==> config.mk <==
export PLATFORM = asap7
export DESIGN_NAME = fetch_stage
export DESIGN_NICKNAME = d
export VERILOG_FILES = /design/src/rtl/cpu_pkg.sv /design/src/rtl/fetch_next_pc.sv /design/src/rtl/fetch_stage.sv
export SDC_FILE = /design/constraint.sdc
export NUM_CORES = 1
export LEC_CHECK = 0
export ABC_AREA = 1
export BUFFER_PORTS_ARGS = -buffer_cell BUFx2_ASAP7_75t_R
export CAP_MARGIN = 25
export CORE_ASPECT_RATIO = 0.5
export CORE_UTILIZATION = 40
export CORNER = TC
export DETAILED_ROUTE_END_ITERATION = 16
export GPL_TIMING_DRIVEN = 0
export MAX_ROUTING_LAYER = M5
export PLACE_DENSITY = 0.59
export SYNTH_ARGS = -nofsm -noshare
export SYNTH_HDL_FRONTEND = slang
export SYNTH_SLANG_ARGS = --single-unit
==> constraint.sdc <==
# times in ps, capacitances in fF
create_clock -name clk -period 310 [get_ports clk]
set_input_delay 31 -clock clk [delete_from_list [all_inputs] [get_ports clk]]
set_output_delay 31 -clock clk [all_outputs]
set_load 3 [all_outputs]
==> src/rtl/cpu_pkg.sv <==
// Shared CPU definitions used by the fetch stage and its sub-module.
// Contents: datapath width, next-PC select encodings, the fetch FSM state
// type, the default no-op instruction word and a PC increment helper.
package cpu_pkg;

  localparam int XLEN = 32;

  // Next-PC select encodings driven by the CPU controller
  localparam logic [1:0] PC_SRC_SEQ = 2'd0;
  localparam logic [1:0] PC_SRC_BR  = 2'd1;
  localparam logic [1:0] PC_SRC_J   = 2'd2;
  localparam logic [1:0] PC_SRC_JR  = 2'd3;

  // Instruction word loaded into IF/ID on a bubble or flush (sll $0,$0,0)
  localparam logic [XLEN-1:0] NOP_INSTR_DEFAULT = 32'h0000_0000;

  // FETCH: a request is outstanding; HOLD: one returned word is buffered
  typedef enum logic {
    FETCH = 1'b0,
    HOLD  = 1'b1
  } fetch_state_t;

  // Sequential successor of a PC; wraps modulo 2^32
  function automatic logic [XLEN-1:0] pc_plus4(input logic [XLEN-1:0] pc);
    return pc + 32'd4;
  endfunction

endpackage

==> src/rtl/fetch_next_pc.sv <==
// Combinational next-PC helper for the fetch stage.
// Ports:
//   pc            in   current fetch PC
//   pc_src        in   next-PC select (SEQ/BR/J/JR)
//   pc_write      in   0 while a hazard stall blocks redirects
//   branch_target in   taken-branch address
//   jump_target   in   J/JAL address
//   jr_target     in   JR register value
//   pc4           out  pc + 4 (wrapping)
//   target        out  selected next address
//   redirect      out  non-sequential PC change accepted this cycle
module fetch_next_pc
  import cpu_pkg::*;
(
  input  logic [XLEN-1:0] pc,
  input  logic [1:0]      pc_src,
  input  logic            pc_write,
  input  logic [XLEN-1:0] branch_target,
  input  logic [XLEN-1:0] jump_target,
  input  logic [XLEN-1:0] jr_target,
  output logic [XLEN-1:0] pc4,
  output logic [XLEN-1:0] target,
  output logic            redirect
);

  assign pc4      = pc_plus4(pc);
  assign redirect = (pc_src != PC_SRC_SEQ) & pc_write;

  // Target address multiplexer
  always_comb begin
    target = pc4;
    case (pc_src)
      PC_SRC_SEQ: target = pc4;
      PC_SRC_BR:  target = branch_target;
      PC_SRC_J:   target = jump_target;
      PC_SRC_JR:  target = jr_target;
      default:    target = pc4;
    endcase
  end

endmodule

==> src/rtl/fetch_stage.sv <==
// Instruction-fetch stage of the 5-stage MIPS pipeline: next-PC selection,
// instruction-memory req/ready handshake, one-word hold buffer and the
// IF/ID pipeline register.
// Ports:
//   clk, rst                 clock, synchronous active-high reset
//   pc_src, *_target         next-PC select and candidate addresses
//   pc_write                 0 = hazard stall, redirects ignored
//   ifid_load, ifid_flush    IF/ID capture / clear-to-NOP controls
//   imem_req, imem_addr      fetch request (address stable while pending)
//   imem_ready, imem_rdata   request completion and returned word
//   ifid_instr/pc4/valid     IF/ID register contents
// Optional (macro FETCH_PERF_CNT_EN): perf_fetched, perf_bubbles,
// perf_discards counters of consumed words, bubble loads, dropped words.
module fetch_stage
  import cpu_pkg::*;
#(
  parameter logic [31:0] RESET_PC  = 32'h0000_0000,
  parameter logic [31:0] NOP_INSTR = NOP_INSTR_DEFAULT
) (
  input  logic        clk,
  input  logic        rst,
  input  logic [1:0]  pc_src,
  input  logic [31:0] branch_target,
  input  logic [31:0] jump_target,
  input  logic [31:0] jr_target,
  input  logic        pc_write,
  input  logic        ifid_load,
  input  logic        ifid_flush,
  output logic        imem_req,
  output logic [31:0] imem_addr,
  input  logic        imem_ready,
  input  logic [31:0] imem_rdata,
  output logic [31:0] ifid_instr,
  output logic [31:0] ifid_pc4,
  output logic        ifid_valid
`ifdef FETCH_PERF_CNT_EN
  ,
  output logic [31:0] perf_fetched,
  output logic [31:0] perf_bubbles,
  output logic [31:0] perf_discards
`endif
);

  fetch_state_t state_r, state_s;
  logic [31:0]  pc_r, pc_s;            // address of the next instruction to deliver
  logic [31:0]  req_addr_r, req_addr_s; // address of the outstanding request
  logic         discard_r, discard_s;  // in-flight fetch was killed by a redirect
  logic [31:0]  buf_r, buf_s;
  logic [31:0]  ifid_instr_r, ifid_instr_s;
  logic [31:0]  ifid_pc4_r, ifid_pc4_s;
  logic         ifid_valid_r, ifid_valid_s;

  logic [31:0]  pc4_s, target_s;
  logic         redirect_s, avail_s, consumed_s, dropped_s, bubble_s;
  logic [31:0]  word_s;

  fetch_next_pc u_next_pc (
    .pc            (pc_r),
    .pc_src        (pc_src),
    .pc_write      (pc_write),
    .branch_target (branch_target),
    .jump_target   (jump_target),
    .jr_target     (jr_target),
    .pc4           (pc4_s),
    .target        (target_s),
    .redirect      (redirect_s)
  );

  // A word is usable either straight from memory (not killed) or from the buffer
  assign avail_s    = ((state_r == FETCH) & imem_ready & ~discard_r) | (state_r == HOLD);
  assign word_s     = (state_r == HOLD) ? buf_r : imem_rdata;
  // Flush has priority over load, and a redirect kills the word being delivered
  assign consumed_s = ~ifid_flush & ifid_load & avail_s & ~redirect_s;
  assign bubble_s   = ~ifid_flush & ifid_load & ~consumed_s;
  assign dropped_s  = ((state_r == FETCH) & imem_ready & (discard_r | redirect_s)) |
                      ((state_r == HOLD) & redirect_s);

  // Next-state, PC and IF/ID update logic
  always_comb begin
    state_s      = state_r;
    pc_s         = pc_r;
    req_addr_s   = req_addr_r;
    discard_s    = discard_r;
    buf_s        = buf_r;
    ifid_instr_s = ifid_instr_r;
    ifid_pc4_s   = ifid_pc4_r;
    ifid_valid_s = ifid_valid_r;

    if (ifid_flush) begin
      ifid_instr_s = NOP_INSTR;
      ifid_pc4_s   = 32'h0000_0000;
      ifid_valid_s = 1'b0;
    end else if (consumed_s) begin
      ifid_instr_s = word_s;
      ifid_pc4_s   = pc4_s;
      ifid_valid_s = 1'b1;
    end else if (ifid_load) begin
      ifid_instr_s = NOP_INSTR;
      ifid_pc4_s   = 32'h0000_0000;
      ifid_valid_s = 1'b0;
    end else begin
      ifid_valid_s = ifid_valid_r;
    end

    case (state_r)
      FETCH: begin
        if (!imem_ready) begin
          // Request still pending: remember the redirect, keep imem_addr stable
          if (redirect_s) begin
            pc_s      = target_s;
            discard_s = 1'b1;
          end else begin
            discard_s = discard_r;
          end
        end else if (discard_r | redirect_s) begin
          // Stale word: drop it and restart at the (possibly new) PC
          discard_s  = 1'b0;
          pc_s       = redirect_s ? target_s : pc_r;
          req_addr_s = redirect_s ? target_s : pc_r;
        end else if (consumed_s) begin
          pc_s       = pc4_s;
          req_addr_s = pc4_s;
        end else begin
          buf_s   = imem_rdata;
          state_s = HOLD;
        end
      end
      HOLD: begin
        if (redirect_s) begin
          pc_s       = target_s;
          req_addr_s = target_s;
          state_s    = FETCH;
        end else if (consumed_s) begin
          pc_s       = pc4_s;
          req_addr_s = pc4_s;
          state_s    = FETCH;
        end else begin
          state_s = HOLD;
        end
      end
      default: begin
        state_s = FETCH;
      end
    endcase
  end

  // State and pipeline registers
  always_ff @(posedge clk) begin
    if (rst) begin
      state_r      <= FETCH;
      pc_r         <= RESET_PC;
      req_addr_r   <= RESET_PC;
      discard_r    <= 1'b0;
      buf_r        <= NOP_INSTR;
      ifid_instr_r <= NOP_INSTR;
      ifid_pc4_r   <= 32'h0000_0000;
      ifid_valid_r <= 1'b0;
    end else begin
      state_r      <= state_s;
      pc_r         <= pc_s;
      req_addr_r   <= req_addr_s;
      discard_r    <= discard_s;
      buf_r        <= buf_s;
      ifid_instr_r <= ifid_instr_s;
      ifid_pc4_r   <= ifid_pc4_s;
      ifid_valid_r <= ifid_valid_s;
    end
  end

  assign imem_req   = (state_r == FETCH);
  assign imem_addr  = req_addr_r;
  assign ifid_instr = ifid_instr_r;
  assign ifid_pc4   = ifid_pc4_r;
  assign ifid_valid = ifid_valid_r;

`ifdef FETCH_PERF_CNT_EN
  logic [31:0] perf_fetched_r, perf_bubbles_r, perf_discards_r;

  // Event counters, wrapping at 2^32
  always_ff @(posedge clk) begin
    if (rst) begin
      perf_fetched_r  <= 32'd0;
      perf_bubbles_r  <= 32'd0;
      perf_discards_r <= 32'd0;
    end else begin
      perf_fetched_r  <= perf_fetched_r  + {31'd0, consumed_s};
      perf_bubbles_r  <= perf_bubbles_r  + {31'd0, bubble_s};
      perf_discards_r <= perf_discards_r + {31'd0, dropped_s};
    end
  end

  assign perf_fetched  = perf_fetched_r;
  assign perf_bubbles  = perf_bubbles_r;
  assign perf_discards = perf_discards_r;
`else
  logic unused_s;
  assign unused_s = bubble_s ^ dropped_s;
`endif

endmodule

==> impl_results.md <==
- Status: complete, no violations
- DRC violation total after the first TritonRoute iteration: 139
- Wl on M2: 1660 um
- Core ar.: ~350 um2
- CP delay by family, top: simple AND/OR/NAND/NOR gates
- Sinks on Clock Net: around 160
- Largest cells by area after synthesis: DFFHQNx1 (33%), NOR2x1 (9.7%), AO21x1 (8.7%), NAND2x1 (6.9%), AOI21x1 (6.8%)
- Multi-input logic area: 82.0 um2
- Fin Setup TNS: 0 ps
- Die area: 442 um2
- DRT antenna net count: 0
- Overall Power: between 1.5 and 2 mW
- Worst path slowest cell: DFFHQNx1
- Max Cap Viol: 0
- Cts bufs inserted: 17
- Worst-Skew Late Latency: 81 ps
- Most instantiated cells after synthesis: INVx1 (171), DFFHQNx1 (163), NOR2x1 (159), AO21x1 (142), NAND2x1 (113)
- HP Class: input pin to flop
- Routed WL per cell: ~2.4 um
- Cell Area, Synth: 143 um2
- Leakage: roughly 160 nW
- DRC Markers: 0
- Die Y: about 15 um
- Nets: between 1.5k and 2k
- Worst path required time: approximately 370 ps
- Die Width: approximately 29 um
- Clock Tree Buf Depth: 2
- Post-Syn Area per Cell: approximately 0.12 um2
- Post-Route WL: around 4100 um
- Async set-reset flop share out of synthesis: 0%
- #FFs+latches synth: ~160
- DR vias: around 12k
- M3 WL: between 1500 and 2000 um
- Post-synthesis compound-gate area fraction: between 30% and 40%
- Max frequency: approximately 3300 MHz
- Worst path buffer plus inverter count: 0
- IO buf count: ~230
- Syn Nets: approximately 1.4k
- Htree depth: 4
- Post-synthesis adder-cell area fraction: 0%
- FF+latch area: 47.6 um2
- TritonCTS clock tree: done
- Slew Limit Fails: 0
- Largest net degree at the start of global routing: 17
- Final hold vios: 0
- Layout Skew: between 7 and 8 ps
- Yosys warning count: 1
- DP HPWL: between 3000 and 4000 um
- Ys flop type: DFFHQNx1
- CTS root buf: BUFx8
- Worst-path clk slew: around 14 ps
- Leading area contributor after synthesis: DFFHQNx1
- Vias in the first global route: about 11k
- Power per standard cell area: approximately 10000 nW/um2
- Antenna diodes: 0
- Share of post-route cells with drive strength above 1: about 39%
- M4 routed WL: ~360 um
- Simple-Gate Fraction of Synth Area: between 20% and 30%
- Largest stage delay, worst path: 72 ps
- Minimum clock period: roughly 300 ps
- CP Max Fanout: 5
- Final period util: between 90% and 100%
- First-pass GRT wire length: 6090 um
- Area growth syn-to-layout: 22.5%
- Most frequent cell after synthesis: INVx1
- Initial core utilization: just over 40%
- Vias per inst: slightly above 7
- Total global-route track usage: between 10% and 20%
- Post-synthesis sequential area ratio: between 30% and 40%
- Worst Path Arrival: roughly 370 ps
- DR pass1 iterations: 4
- Worst slew margin: around three quarters
- Cell mode on critical path: NOR2x1
- CP Class: flop to flop
- Final Setup Violations: 0
- Crit. End Element: flop
- Gr ovfl total: 0
- Peak supply drop: about 0.0067 V
- Yosys top cell area share: between 30% and 40%
- Crit start category: flop
- Worst slew pin tran: about 80 ps
- FP Rows: 49
- Placer Congestion: approximately 0.65
- Xor-xnor portion of the synthesized cell area: less than 1%
- Largest family of logic cells by synthesized area: compound AO/OA/AOI/OAI gates
- Netlist cell types: 33
- Critical Path, Cell by Cell: NOR2x1 -> NAND2x1 -> NOR2x1 -> NAND2x1 -> NOR2x1 -> AND2x2 -> NOR2x1 -> OAI21x1 -> AOI21x1
- I/O Pins: 234
- Fill count: about 1.9k
- Cells after Synth: about 1.2k
-- per-stage QoR --
stage / instance area, um2 / hold slack, ps / utilization [%] / std cells / worst slack (ps)
3_5_place_dp: 163 / 66.3 / 46.3 / 1583 / -32.0
5_1_grt: 175 / 0.133 / 49.7 / 1669 / -0.209
2_1_floorplan: 143 / 50.4 / - / 1229 / 11.2
3_3_place_gp: 163 / 66.0 / 46.3 / 1583 / -30.3
4_1_cts: 174 / 0.218 / 49.2 / 1657 / 3.56
6_report: 175 / 2.15 / 49.7 / 1669 / 5.64
-- worst paths after layout --
kind / startpoint / to / slack (ps) / cells past startpoint
max: pc_r[17] / imem_addr[31] / 6 / 9
min: imem_rdata[28] / buf_r[28] / 2 / 3
max reg2reg: pc_r[17] / imem_addr[31] / 6 / 9
min reg2reg: ifid_pc4[4] / ifid_pc4[4] / 66 / 3
-- tightest hold or removal path, delay by kind of cell --
family	cells	cell delay, ps
AOI/OAI and AO/OA	1	30
buffers and inverters	2	33
-- repair_timing --
item | in CTS | in global routing
setup buffers | 9 | 9
hold buffers | 33 | 3
setup endpoints to repair | 98 | 35
endpoints found under the hold margin | 35 | 3
gates resized for setup | 3 | 12
pin swaps | 2 | 3
-- area by class of cell --
cell class                 instances  area share, %
multi-input combinational        815           46.8
clock buffer                      23           3.50
inverter                         178           4.54
clock inverter                     9          0.474
sequential                       163           27.2
buffer                            73           3.44
timing repair buffer             285           12.0
tap                              123           2.05
-- power by group --
part,internal [mW],switching (mW),leakage (nW),total (mW)
Combinational,0.151,0.190,115,0.341
Clock,0.427,0.291,10.5,0.718
Sequential,0.670,0.0295,36.4,0.699
Total,1.25,0.511,162,1.76
-- flip-flops by register name (all words and copies together), names as in the netlist --
signal / count
buf_r: 32
ifid_valid: 1
state_r: 1
pc_r: 32
ifid_instr: 32
discard_r: 1
ifid_pc4: 32
imem_addr: 32
-- kinds of logic after synthesis --
family,Yosys count
compound gates,426
xor+xnor,4
buf+inv,251
flops,163
simple gates,385
-- layout by cell type (no fill, tap or decap), drive strengths merged --
cell	netlist	routed
AO32	2	2
AO21	142	142
AND3	16	16
AO221	1	1
AOI211	5	5
OAI22	7	7
OA211	43	43
XOR2	4	4
NOR2	167	167
INV	178	187
NAND3	9	9
AO22	9	9
DFFHQN	163	163
AOI21	83	83
AND2	62	62
BUF	73	381
OR3	9	9
NAND2	116	116
AOI22	19	19
OR4	2	2
OA21	66	66
AOI221	1	1
OR2	3	3
OAI21	48	48
NOR3	1	1
-- layer usage --
| layer | global-route usage (%) | vias to the layer above | part of all wire, % |
|---|---|---|---|
| M7 | - | - | 0 |
| M6 | - | 0 | 0 |
| M5 | 2.62 | 0 | 4.2 |
| M4 | 3.63 | 173 | 8.9 |
| M3 | 21.9 | 720 | 46 |
| M2 | 26.2 | 6267 | 41 |
| M1 | - | 4611 | - |
(Power assumes the default switching activity.)
